`src/rtl/temp_pkg.sv`:
```
// Shared types and widths for the temperature scan controller and its divider.
package temp_pkg;

    typedef enum logic [1:0] {
        ST_IDLE   = 2'd0,
        ST_SCAN   = 2'd1,
        ST_DIVIDE = 2'd2,
        ST_DONE   = 2'd3
    } state_e;

    localparam int SUM_W        = 16;
    localparam int CNT_W        = 8;
    localparam int TEMP_MIN_DEF = 19;
    localparam int TEMP_MAX_DEF = 26;

endpackage

```
`src/rtl/seq_divider.sv`:
```
// Unsigned restoring divider: one quotient bit per cycle, the first bit is resolved on
// the start edge so quotient/remainder are valid while done_o is high, 16 cycles after start.
module seq_divider
    import temp_pkg::*;
#(
    parameter int W = SUM_W
) (
    input  logic         clk_i,
    input  logic         rst_n_i,
    input  logic         start_i,
    input  logic [W-1:0] dividend_i,
    input  logic [W-1:0] divisor_i,
    output logic [W-1:0] quotient_o,
    output logic [W-1:0] remainder_o,
    output logic         done_o
);

    localparam int CW = $clog2(W) + 1;

    logic [W-1:0]  rem_q, rem_d;
    logic [W-1:0]  quo_q, quo_d;
    logic [W-1:0]  dvs_q, dvs_d;
    logic [CW-1:0] iter_q, iter_d;
    logic          run_q, run_d;
    logic          done_q, done_d;

    // quo doubles as the dividend shift register: its MSB feeds the partial remainder.
    function automatic logic [2*W-1:0] div_step(input logic [W-1:0] rem,
                                                input logic [W-1:0] quo,
                                                input logic [W-1:0] dvs);
        logic [W:0] trial;
        trial = {rem, quo[W-1]};
        if (trial >= {1'b0, dvs}) begin
            return {trial[W-1:0] - dvs, quo[W-2:0], 1'b1};
        end
        return {trial[W-1:0], quo[W-2:0], 1'b0};
    endfunction

    always_comb begin
        rem_d  = rem_q;
        quo_d  = quo_q;
        dvs_d  = dvs_q;
        iter_d = iter_q;
        run_d  = run_q;
        done_d = 1'b0;
        if (start_i) begin
            {rem_d, quo_d} = div_step('0, dividend_i, divisor_i);
            dvs_d          = divisor_i;
            iter_d         = CW'(W - 1);
            run_d          = 1'b1;
        end else if (run_q) begin
            {rem_d, quo_d} = div_step(rem_q, quo_q, dvs_q);
            iter_d         = iter_q - CW'(1);
            if (iter_q == CW'(1)) begin
                run_d  = 1'b0;
                done_d = 1'b1;
            end
        end
    end

    always_ff @(posedge clk_i or negedge rst_n_i) begin
        if (!rst_n_i) begin
            rem_q  <= '0;
            quo_q  <= '0;
            dvs_q  <= '0;
            iter_q <= '0;
            run_q  <= 1'b0;
            done_q <= 1'b0;
        end else begin
            rem_q  <= rem_d;
            quo_q  <= quo_d;
            dvs_q  <= dvs_d;
            iter_q <= iter_d;
            run_q  <= run_d;
            done_q <= done_d;
        end
    end

    assign quotient_o  = quo_q;
    assign remainder_o = rem_q;
    assign done_o      = done_q;

endmodule

```
`src/rtl/temp_scan_ctrl.sv`:
```
// Scans a snapshot of the enabled temperature sensors, averages them with round-half-up
// via the sequential divider, and flags averages outside [TEMP_MIN, TEMP_MAX].
module temp_scan_ctrl
    import temp_pkg::*;
#(
    parameter int NR_OF_SENSORS = 5,
    parameter int TEMP_MIN      = TEMP_MIN_DEF,
    parameter int TEMP_MAX      = TEMP_MAX_DEF
) (
    input  logic                       clk_i,
    input  logic                       rst_n_i,
    input  logic                       start_i,
    input  logic [NR_OF_SENSORS*8-1:0] sensors_data_i,
    input  logic [NR_OF_SENSORS-1:0]   sensors_en_i,
    output logic                       busy_o,
    output logic                       done_o,
    output logic [7:0]                 avg_o,
    output logic [7:0]                 nr_active_o,
    output logic                       alert_o
);

    localparam int              DW       = NR_OF_SENSORS * 8;
    localparam logic [CNT_W-1:0] IDX_LAST = CNT_W'(NR_OF_SENSORS - 1);
    localparam logic [7:0]      TMIN     = 8'(TEMP_MIN);
    localparam logic [7:0]      TMAX     = 8'(TEMP_MAX);

    state_e                 state_q, state_d;
    logic [DW-1:0]          data_snap_q, data_snap_d;
    logic [NR_OF_SENSORS-1:0] en_snap_q, en_snap_d;
    logic [SUM_W-1:0]       sum_q, sum_d;
    logic [CNT_W-1:0]       cnt_q, cnt_d;
    logic [CNT_W-1:0]       idx_q, idx_d;
    logic [7:0]             avg_q, avg_d;
    logic [7:0]             nr_q, nr_d;
    logic                   alert_q, alert_d;

    logic [7:0]             cur_byte;
    logic                   cur_en;
    logic                   div_start;
    logic [SUM_W-1:0]       div_quo, div_rem;
    logic                   div_done;

    function automatic logic [7:0] round_avg(input logic [SUM_W-1:0] q,
                                             input logic [SUM_W-1:0] r,
                                             input logic [CNT_W-1:0] cnt);
        logic [SUM_W:0] r2;
        logic [SUM_W:0] rounded;
        r2      = {r, 1'b0};
        rounded = {1'b0, q} + {{SUM_W{1'b0}}, (r2 >= {{(SUM_W+1-CNT_W){1'b0}}, cnt})};
        return (rounded > (SUM_W+1)'(255)) ? 8'hFF : rounded[7:0];
    endfunction

    function automatic logic out_of_range(input logic [7:0] avg);
        return (avg < TMIN) || (avg > TMAX);
    endfunction

    always_comb begin
        cur_byte = '0;
        cur_en   = 1'b0;
        for (int k = 0; k < NR_OF_SENSORS; k++) begin
            if (idx_q == CNT_W'(k)) begin
                cur_byte = data_snap_q[8*k +: 8];
                cur_en   = en_snap_q[k];
            end
        end
    end

    always_comb begin
        state_d     = state_q;
        data_snap_d = data_snap_q;
        en_snap_d   = en_snap_q;
        sum_d       = sum_q;
        cnt_d       = cnt_q;
        idx_d       = idx_q;
        avg_d       = avg_q;
        nr_d        = nr_q;
        alert_d     = alert_q;
        div_start   = 1'b0;
        unique case (state_q)
            ST_IDLE: begin
                if (start_i) begin
                    data_snap_d = sensors_data_i;
                    en_snap_d   = sensors_en_i;
                    sum_d       = '0;
                    cnt_d       = '0;
                    idx_d       = '0;
                    state_d     = ST_SCAN;
                end
            end
            ST_SCAN: begin
                if (cur_en) begin
                    sum_d = sum_q + {{(SUM_W-8){1'b0}}, cur_byte};
                    cnt_d = cnt_q + CNT_W'(1);
                end
                // The divider is launched with the just-updated sum/count so no cycle is lost.
                if (idx_q == IDX_LAST) begin
                    if (cnt_d != '0) begin
                        div_start = 1'b1;
                        state_d   = ST_DIVIDE;
                    end else begin
                        avg_d   = '0;
                        nr_d    = '0;
                        alert_d = 1'b1;
                        state_d = ST_DONE;
                    end
                end else begin
                    idx_d = idx_q + CNT_W'(1);
                end
            end
            ST_DIVIDE: begin
                if (div_done) begin
                    avg_d   = round_avg(div_quo, div_rem, cnt_q);
                    nr_d    = cnt_q;
                    alert_d = out_of_range(round_avg(div_quo, div_rem, cnt_q));
                    state_d = ST_DONE;
                end
            end
            ST_DONE: begin
                state_d = ST_IDLE;
            end
            default: begin
                state_d = ST_IDLE;
            end
        endcase
    end

    always_ff @(posedge clk_i or negedge rst_n_i) begin
        if (!rst_n_i) begin
            state_q     <= ST_IDLE;
            data_snap_q <= '0;
            en_snap_q   <= '0;
            sum_q       <= '0;
            cnt_q       <= '0;
            idx_q       <= '0;
            avg_q       <= '0;
            nr_q        <= '0;
            alert_q     <= 1'b0;
        end else begin
            state_q     <= state_d;
            data_snap_q <= data_snap_d;
            en_snap_q   <= en_snap_d;
            sum_q       <= sum_d;
            cnt_q       <= cnt_d;
            idx_q       <= idx_d;
            avg_q       <= avg_d;
            nr_q        <= nr_d;
            alert_q     <= alert_d;
        end
    end

    seq_divider #(
        .W(SUM_W)
    ) u_div (
        .clk_i       (clk_i),
        .rst_n_i     (rst_n_i),
        .start_i     (div_start),
        .dividend_i  (sum_d),
        .divisor_i   ({{(SUM_W-CNT_W){1'b0}}, cnt_d}),
        .quotient_o  (div_quo),
        .remainder_o (div_rem),
        .done_o      (div_done)
    );

    assign busy_o      = (state_q != ST_IDLE);
    assign done_o      = (state_q == ST_DONE);
    assign avg_o       = avg_q;
    assign nr_active_o = nr_q;
    assign alert_o     = alert_q;

endmodule

```
`config.mk`:
```
export PLATFORM = ihp-sg13g2
export DESIGN_NAME = temp_scan_ctrl
export DESIGN_NICKNAME = d
export VERILOG_FILES = /design/src/rtl/temp_pkg.sv /design/src/rtl/seq_divider.sv /design/src/rtl/temp_scan_ctrl.sv
export SDC_FILE = /design/constraint.sdc
export NUM_CORES = 1
export LEC_CHECK = 0
export BUFFER_PORTS_ARGS = -buffer_cell sg13g2_buf_2
export CORE_AREA = 18 18 201 204
export DETAILED_ROUTE_END_ITERATION = 10
export DIE_AREA = 0 0 219 222
export GPL_ROUTABILITY_DRIVEN = 0
export PLACE_DENSITY = 0.73
export SYNTH_ARGS = -nofsm -noshare
export SYNTH_HDL_FRONTEND = slang
export SYNTH_SLANG_ARGS = --single-unit
export TNS_END_PERCENT = 50
```
`constraint.sdc`:
```
create_clock -name clk_i -period 2.67 [get_ports clk_i]
set_clock_uncertainty 0.15 [all_clocks]
set_input_delay 0.4005 -clock clk_i [delete_from_list [all_inputs] [get_ports clk_i]]
set_output_delay 0.4005 -clock clk_i [all_outputs]
set_load 0.05 [all_outputs]
```
==> impl_metrics.csv, run 1 <==
group,metric,value,unit
placed_design,placed_area,15300,sq um
critical_path,max_stage_delay,0.26,ns
clock_tree,clk_path_buf_depth,3,
placed_design,pre_cts_ws,0.274,ns
global_route,track_usage,0.0769,
floorplan,nWellTaps,0,
floorplan,coreArea,33100,sq um
status,violations,"max-fanout violations",
layout,fill_cells,1820,
synth,synth_ff_type,"dfrbpq_1",
clock_tree,cts_hold_buf,0,
timing,tightest_slew,0.442,ns
critical_path,critPathSlowestCell,"nand3_1",
floorplan,die_w,219,um
critical_path,crit_chain,"buf_1 > buf_1 > mux2_1 > nand3_1 > a21oi_1 > a21oi_1 > a22oi_1 > o21ai_1 > a21oi_1 > nand3_1 > nor2_1 > mux2_1 > mux2_1",
global_route,grt_remaining_overflow,0,
layout,n_antenna_cell,0,
timing,slew_violations,0,
clock_tree,clkLatencyLatePin,0.37,ns
layout,drive_above_1_share,0.126,
critical_path,worst_r2r_path_depth,13,
timing,timing.setup.tns,0,ns
clock_tree,clk_pin_slew_worst_paths,0.03,ns
critical_path,regToRegSetupSlack,0.24,ns
timing,fin_ws,0.235,ns
layout,area_growth,14.7,%
synth,syn_avg_cell_area,16.9,sq um
critical_path,critPathBufInv,2,
job,max_cap_viol_count,0,
synth,synth.distinct_cells,35,
critical_path,end_kind,"flip-flop",
layout,final_nets,1057,
layout,seq_area,7010,sq um
floorplan,initial_core_util,0.446,
pwr,p_per_area,616,nW/um^2
drt,drtIter0Drc,329,
timing,drv_fanout,1,
clock_tree,cts_tree,"built",
clock_tree,postCtsSetupRepairBufs,0,
synth,ys_seq_area_frac,0.474,
drt,first_pass_iters,5,
critical_path,crit_path_start,"idx_q[1]$_DFFE_PN0P_",
drt,wl_per_cell,27.3,um
pwr,irDropWorstVdd,27.0,mV
global_route,grt_max_degree,17,
placed_design,portBuffers,66,
global_route,grt_first_pass_wirelength,43800,um
synth,yosys_warnings,1,
synth,synthCells,875,
critical_path,reg2reg_to,"u_div.quotient_o[12]$_DFFE_PN0P_",
critical_path,r2r-start,"idx_q[1]$_DFFE_PN0P_",
drt,drt-total-wl,27900,um
min_path,hold_path_class,"primary input to flip-flop",
critical_path,crit_cells,13,
timing,min_period_over_period,0.912,
critical_path,path_class,"flip-flop to flip-flop",
clock_tree,root_buffer,"buf_8",
drt,antenna_left,0,
floorplan,rows,48,
timing,setup_viol,0,
clock_tree,cts_resized,0,
floorplan,die_h,222,um
pwr,p_leak,1130,nW
clock_tree,htreeDepth,5,
timing,slew_headroom,0.824,
clock_tree,numCtsBuffers,49,
timing,finalHoldViolCount,0,
timing,max_clock_freq,0.411,GHz
status,status,"complete, but fails checks",
synth,synth_seq_cells,143,
timing,post-route-min-period,2.43,ns
critical_path,path_delay_family,"compound AO/OA/AOI/OAI gates",
global_route,antenna_found_initial,0,
floorplan,dieArea,48600,sq um
synth,syn-cell-area,14800,sq um
drt,vias,6725,
critical_path,critPathMaxFanout,8,
floorplan,ioPinCount,67,
critical_path,crit_path_end,"u_div.quotient_o[12]$_DFFE_PN0P_",
timing,rsz0062_at_grt,"false",
layout,final_util,0.512,
clock_tree,clock_sinks,143,
global_route,grt_pass1_vias,6699,
critical_path,cp-start-kind,"flip-flop",
layout,multi_input_area,6850,sq um
drt,vias_per_cell,6.58,
layout,design_area,16900,sq um
placed_design,hpwl,21200,um
drt,drc_errors,0,
synth,synth_nets,923,
critical_path,arrival,2.53,ns
critical_path,required,2.77,ns
metrics by stage:
step	cells	power [mW]	hold slack, ns
global route	1022	11.0	0.0383
detailed placement	958	7.86	0.126
global placement	958	7.78	0.121
finish	1022	10.4	0.0668
CTS	1022	10.4	0.0416
floorplan	875	7.07	0.120
logic make-up (layout without fill, tap and decap cells):
group	after synthesis	in the layout	synth area share
AOI/OAI and AO/OA	183	183	0.125
xor gates and xnor gates	34	34	0.0334
buffers and inverters	117	264	0.0620
DFF	143	143	0.474
muxes	99	99	0.122
and+or+nand+nor	299	299	0.184
layer usage:
metal	share of wire	track usage	wire, um	up-vias
Metal1	-	-	-	3434
Metal2	0.53	0.198	14700	3133
Metal3	0.44	0.118	12200	158
Metal4	0.033	0.000368	932	0
Metal5	0	0	0	-
cell usage after synthesis, drive strengths merged, types with 14 or more instances:
master,count,area share
nor2,49,0.025
nor2b,19,0.012
nand3,39,0.024
nor4,15,0.013
o21ai,70,0.043
nand4,14,0.010
dfrbpq,143,0.47
a21o,29,0.025
and2,17,0.010
nor3,21,0.014
xnor2,19,0.019
nand2b,20,0.012
inv,45,0.017
a21oi,56,0.035
a22oi,24,0.018
mux2,99,0.12
xor2,15,0.015
buf,72,0.045
nand2,71,0.035
worst reg2reg max path, delay by kind of cell (launching register included):
| family | cells | stage delay [ns] |
|---|---|---|
| buffers and inverters | 2 | 0.39 |
| muxes | 3 | 0.42 |
| DFF | 1 | 0.24 |
| AOI/OAI and AO/OA | 5 | 0.62 |
| and+or+nand+nor | 3 | 0.50 |
report_power, final:
| part | internal, mW | total (mW) | switching, mW |
|---|---|---|---|
| Sequential | 4.02 | 4.45 | 0.435 |
| Clock | 1.79 | 2.55 | 0.760 |
| Combinational | 1.61 | 3.43 | 1.82 |
| Total | 7.41 | 10.4 | 3.01 |
placed cells by master, fill, tap and decap left out:
| cell | count |
|---|---|
| buf_1 | 86 |
| nand2_1 | 69 |
| xnor2_1 | 19 |
| dfrbpq_1 | 143 |
| nor3_1 | 18 |
| nor4_2 | 2 |
| and4_1 | 4 |
| buf_2 | 69 |
| buf_8 | 33 |
| xor2_1 | 15 |
| and2_1 | 17 |
| nand3b_1 | 7 |
| or3_1 | 5 |
| nand2_2 | 2 |
| nor2b_1 | 19 |
| or2_1 | 8 |
| nand4_1 | 14 |
| a21oi_1 | 54 |
| and3_1 | 4 |
| nor2_2 | 2 |
| o21ai_1 | 70 |
| a21oi_2 | 2 |
| a22oi_1 | 24 |
| nand3_1 | 39 |
| inv_1 | 60 |
| nor3_2 | 3 |
| mux2_1 | 99 |
| nand2b_1 | 20 |
| a221oi_1 | 4 |
| nor2_1 | 47 |
| nor4_1 | 13 |
| or4_1 | 6 |
| a21o_1 | 29 |
| buf_16 | 16 |
final cells by class:
cell class / instances / area share
repair buffers: 155 / 0.0738
inverters: 45 / 0.0145
flip-flops and latches: 143 / 0.414
clock inverters: 15 / 0.00482
multi-input cells: 615 / 0.404
clock buffers: 49 / 0.0888
worst min path at each step:
stage | from | depth (start not counted) | slack [ns] | endpoint
final | sensors_data_i[21] | 2 | 0.07 | data_snap_q[21]$_DFFE_PN0P_
after detailed placement | avg_o[7]$_DFFE_PN0P_ | 2 | 0.13 | avg_o[7]$_DFFE_PN0P_
after global placement | avg_o[7]$_DFFE_PN0P_ | 2 | 0.12 | avg_o[7]$_DFFE_PN0P_
after CTS | sensors_data_i[21] | 2 | 0.04 | data_snap_q[21]$_DFFE_PN0P_
after global routing | sensors_data_i[14] | 2 | 0.04 | data_snap_q[14]$_DFFE_PN0P_
after floorplan | u_div.dvs_q[0]$_DFFE_PN0P_ | 2 | 0.12 | u_div.dvs_q[0]$_DFFE_PN0P_
registers in the layout, summed over array words and instances (netlist names):
name and cells:
nr_active_o 8, u_div.done_o 1, state_q 2, u_div.remainder_o 16, avg_o 8, idx_q 8, data_snap_q 40, u_div.dvs_q 8
u_div.quotient_o 16, cnt_q 8, sum_q 16, en_snap_q 5, u_div.run_q 1, u_div.iter_q 5, alert_o 1
(Power assumes the default switching activity.)
==> run 2, diff against run 1 <==
Settings changed: CORE_AREA 18 18 201 204 to 18 18 212 215, CTS_BUF_LIST from default to sg13g2_buf_4 sg13g2_buf_8, DIE_AREA 0 0 219 222 to 0 0 230 233, PLACE_DENSITY 0.73 to 0.67.
==> impl_metrics.csv, run 2 (synthesized netlist as in run 1, its figures left out) <==
group,metric,value,unit
status,status,"complete, but fails checks",
status,violations,"max-fanout violations",
critical_path,worst_r2r_path_depth,13,
global_route,track_usage,0.0676,
layout,largest-register,"data_snap_q",
clock_tree,clkLatencyLatePin,0.30,ns
clock_tree,clk_pin_slew_worst_paths,0.03,ns
timing,max_clock_freq,0.403,GHz
floorplan,ioPinCount,67,
critical_path,crit_path_end,"u_div.remainder_o[9]$_DFFE_PN0P_",
layout,largest_reg_flops,40,
critical_path,regToRegSetupSlack,0.19,ns
floorplan,initial_core_util,0.396,
timing,tightest_slew,0.375,ns
clock_tree,numCtsBuffers,49,
global_route,grt_max_degree,17,
timing,finalHoldViolCount,0,
critical_path,reg2reg_to,"u_div.remainder_o[9]$_DFFE_PN0P_",
global_route,grt_remaining_overflow,0,
floorplan,dieArea,53600,sq um
timing,setup_viol,0,
pwr,p_per_area,598,nW/um^2
floorplan,coreArea,37300,sq um
drt,drtIter0Drc,274,
layout,final_util,0.445,
timing,timing.setup.tns,0,ns
critical_path,max_stage_delay,0.27,ns
clock_tree,root_buffer,"buf_8",
global_route,grt_first_pass_wirelength,42900,um
clock_tree,cts_tree,"built",
critical_path,crit_path_start,"idx_q[6]$_DFFE_PN0P_",
drt,wl_metal4,650,um
critical_path,required,2.70,ns
critical_path,critPathSlowestCell,"nor4_2",
floorplan,die_w,230,um
global_route,antenna_found_initial,0,
critical_path,critPathMaxFanout,8,
drt,vias_per_cell,6.36,
drt,top_layer,"Metal5",
min_path,hold_start,"sensors_data_i[11]",
timing,slew_violations,0,
critical_path,end_kind,"flip-flop",
layout,n_antenna_cell,0,
drt,wirelength_metal2,14400,um
critical_path,cp-start-kind,"flip-flop",
timing,rsz0062_at_grt,"false",
drt,drt-total-wl,27400,um
layout,final_nets,1056,
critical_path,path_class,"flip-flop to flip-flop",
drt,drc_errors,0,
critical_path,arrival,2.51,ns
drt,wl_metal3,12300,um
floorplan,die_h,233,um
timing,slew_headroom,0.850,
global_route,grt_pass1_vias,6621,
pwr,p_leak,1390,nW
drt,vias,6496,
timing,drv_fanout,1,
pwr,irDropWorstVdd,9.25,mV
drt,wl_per_cell,26.9,um
placed_design,portBuffers,66,
drt,first_pass_iters,4,
min_path,hold_path_class,"primary input to flip-flop",
clock_tree,htreeDepth,5,
placed_design,hpwl,20900,um
critical_path,r2r-start,"idx_q[6]$_DFFE_PN0P_",
floorplan,nWellTaps,0,
layout,drive_above_1_share,0.130,
floorplan,rows,51,
layout,layout_commonest_cell,"dfrbpq_1",
job,max_cap_viol_count,0,
timing,min_period_over_period,0.929,
layout,final_cell_mix,"143 x dfrbpq_1, 99 x mux2_1, 82 x buf_1",
layout,area_growth,12.3,%
clock_tree,clk_path_buf_depth,3,
critical_path,crit_chain,"nor4_2 > buf_1 > nand2_1 > nand3_1 > nand4_1 > nor3_2 > a21o_1 > nand2b_1 > nand2_1 > or2_1 > buf_1 > a21oi_1 > a21o_1",
drt,antenna_left,0,
timing,post-route-min-period,2.48,ns
clock_tree,clock_sinks,143,
[run 2: changes by cell type in the layout (fill, tap and decap cells not counted)]
cell    delta
nor2_2     +1
buf_1      -4
buf_16    -16
buf_8     +16
nor2_1     -1
buf_2      +3
[run 2: report_power, final]
group / internal (mW) / switching (mW) / total [mW]
clock: 1.36 / 0.709 / 2.07
combinational: 1.61 / 1.80 / 3.40
sequential: 4.02 / 0.435 / 4.45
[run 2: final cells by class]
class | count | area (sq um)
flip-flops and latches | 143 | 7010
fillers | 2218 | 20700
clock buffers | 49 | 1160
repair buffers | 154 | 1250
inverters | 45 | 245
clock inverters | 15 | 81.6
multi-input cells | 615 | 6850
[run 2: worst min-delay path by stage]
stage	to	slack, ns	depth (start not counted)
global route	data_snap_q[15]$_DFFE_PN0P_	0.1	2
floorplan	u_div.dvs_q[0]$_DFFE_PN0P_	0.12	2
detailed placement	u_div.dvs_q[0]$_DFFE_PN0P_	0.14	2
global placement	avg_o[7]$_DFFE_PN0P_	0.13	2
finish	data_snap_q[11]$_DFFE_PN0P_	0.13	2
CTS	data_snap_q[10]$_DFFE_PN0P_	0.12	2
[run 2: through the flow]
stage	hold slack (ns)	cells	instance area [sq um]	power (mW)	worst slack (ns)
CTS	0.116	1018	16600	9.94	0.196
floorplan	0.120	875	14800	7.07	0.532
detailed placement	0.142	954	15300	7.86	0.209
global route	0.0956	1021	16600	10.5	0.00454
finish	0.134	1021	16600	9.93	0.189
global placement	0.128	954	15300	7.81	0.317
[run 2: routing by layer]
layer,GRT usage,vias up
Metal3,0.113,110
Metal4,0,4
Metal5,0,-
Metal1,-,3440
Metal2,0.161,2942
[run 2: what timing repair did]
item / 4_1_cts / 5_1_grt
hold buffers: 0 / 0
setup endpoints to repair: 0 / 5
setup buffers: 0 / 3
gates resized for setup: 0 / 1
hold endpoints to repair: 0 / 0
[run 2: critical path: cells and delay by family, from the launching register on]
kind	cells	cell delay (ns)
AO/OA/AOI/OAI	3	0.38
AND/OR/NAND/NOR	8	1.27
flip-flops	1	0.24
buffers and inverters	2	0.32
==> run 3, diff against run 2 <==
Clock period 2.67 ns to 2.85 ns, I/O delays scaled along.
==> impl_metrics.csv, run 3 (synthesized netlist as in run 1, its figures left out) <==
group,metric,value,unit
status,status,"complete, but fails checks",
status,violations,"max-fanout violations",
timing,slew_violations,0,
clock_tree,clk_pin_slew_worst_paths,0.03,ns
drt,drtIter0Drc,353,
floorplan,ioPinCount,67,
timing,whs,0.136,ns
pwr,irDropWorstVdd,8.86,mV
clock_tree,htreeDepth,5,
global_route,grt_remaining_overflow,0,
clock_tree,cts_hold_buf,0,
critical_path,arrival,2.55,ns
clock_tree,clock_sinks,143,
global_route,track_usage,0.0696,
layout,stdcell_count,1015,
timing,rsz0062_at_grt,"false",
critical_path,cp-start-kind,"flip-flop",
timing,slew_headroom,0.762,
clock_tree,numCtsBuffers,49,
critical_path,regToRegSetupSlack,0.33,ns
critical_path,critPathSlowestCell,"nand4_1",
critical_path,critPathMaxFanout,8,
drt,wl_metal3,12200,um
layout,largest_reg_flops,40,
global_route,antenna_found_initial,0,
layout,layout_commonest_cell,"dfrbpq_1",
layout,n_antenna_cell,0,
drt,wirelength_metal2,15100,um
floorplan,initial_core_util,0.396,
placed_design,portBuffers,66,
timing,setup_viol,0,
drt,drc_errors,0,
critical_path,end_kind,"flip-flop",
critical_path,required,2.88,ns
drt,wl_metal4,547,um
critical_path,crit_chain,"buf_1 > mux2_1 > nand2_1 > a21oi_1 > nor2_1 > a221oi_1 > o21ai_1 > nand4_1 > nand4_1 > or2_1 > mux2_1 > mux2_1",
placed_design,placed_cells,951,
drt,top_layer,"Metal5",
clock_tree,clkLatencyLatePin,0.30,ns
global_route,grt_pass1_vias,6706,
drt,vias,6478,
drt,first_pass_iters,4,
floorplan,rows,51,
clock_tree,postCtsSetupRepairBufs,0,
floorplan,die_h,233,um
pwr,p_total,9.34,mW
placed_design,pre_cts_ws,0.370,ns
floorplan,coreArea,37300,sq um
critical_path,cp_common_cell,"mux2_1",
floorplan,nWellTaps,0,
timing,max_clock_freq,0.397,GHz
pwr,p_leak,1390,nW
layout,final_cell_mix,"143 x dfrbpq_1, 99 x mux2_1, 75 x buf_1",
pwr,p_per_area,564,nW/um^2
critical_path,path_class,"flip-flop to flip-flop",
drt,drt-total-wl,27900,um
timing,timing.setup.tns,0,ns
clock_tree,root_buffer,"buf_8",
timing,finalHoldViolCount,0,
job,max_cap_viol_count,0,
drt,vias_per_cell,6.38,
timing,min_period_over_period,0.883,
layout,largest-register,"data_snap_q",
global_route,grt_first_pass_wirelength,44000,um
timing,tightest_slew,0.597,ns
layout,drive_above_1_share,0.131,
clock_tree,cts_resized,0,
layout,area_growth,12.1,%
drt,wl_per_cell,27.5,um
layout,final_nets,1050,
clock_tree,cts_tree,"built",
timing,fin_ws,0.333,ns
drt,antenna_left,0,
clock_tree,clk_path_buf_depth,3,
critical_path,max_stage_delay,0.29,ns
global_route,grt_max_degree,17,
floorplan,die_w,230,um
min_path,hold_path_class,"flip-flop to flip-flop",
placed_design,hpwl,21400,um
timing,drv_fanout,1,
timing,post-route-min-period,2.52,ns
floorplan,dieArea,53600,sq um
-- run 3: area by class of cell --
| cell class | count | area, sq um |
|---|---|---|
| inverters | 45 | 245 |
| fillers | 2216 | 20700 |
| multi-input cells | 615 | 6850 |
| clock inverters | 15 | 81.6 |
| flip-flops and latches | 143 | 7010 |
| repair buffers | 148 | 1230 |
| clock buffers | 49 | 1160 |
-- run 3: layer usage --
metal	vias up	GRT usage
Metal1	3431	-
Metal2	2939	0.172
Metal3	106	0.112
Metal4	2	0
Metal5	-	0
-- run 3: path summary, 6_finish.rpt --
check | end | cells after the start | start
worst max-delay path | u_div.quotient_o[15]$_DFFE_PN0P_ | 12 | idx_q[2]$_DFFE_PN0P_
worst min-delay path | avg_o[7]$_DFFE_PN0P_ | 2 | avg_o[7]$_DFFE_PN0P_
worst max register to register | u_div.quotient_o[15]$_DFFE_PN0P_ | 12 | idx_q[2]$_DFFE_PN0P_
worst min register to register | avg_o[7]$_DFFE_PN0P_ | 2 | avg_o[7]$_DFFE_PN0P_
max in group asynchronous | u_div.remainder_o[2]$_DFFE_PN0P_ | 4 | rst_n_i
min in group asynchronous | u_div.quotient_o[15]$_DFFE_PN0P_ | 1 | rst_n_i
-- run 3: power breakdown --
group / internal (mW) / switching, mW / total [mW]
Clock: 1.27 / 0.664 / 1.94
Combinational: 1.52 / 1.69 / 3.21
Sequential: 3.77 / 0.424 / 4.20
Total: 6.56 / 2.78 / 9.34
-- run 3: worst max-delay path, delay by kind of cell, from the launching register on --
family | cells | cell delay (ns)
simple gates | 5 | 0.80
mux | 3 | 0.50
compound gates | 3 | 0.50
flops | 1 | 0.24
buf+inv | 1 | 0.22
-- run 3: through the flow --
stage / area, sq um / util
2_1_floorplan: 14800 / -
3_3_place_gp: 15300 / 0.411
3_5_place_dp: 15300 / 0.411
4_1_cts: 16600 / 0.444
5_1_grt: 16600 / 0.444
6_report: 16600 / 0.444
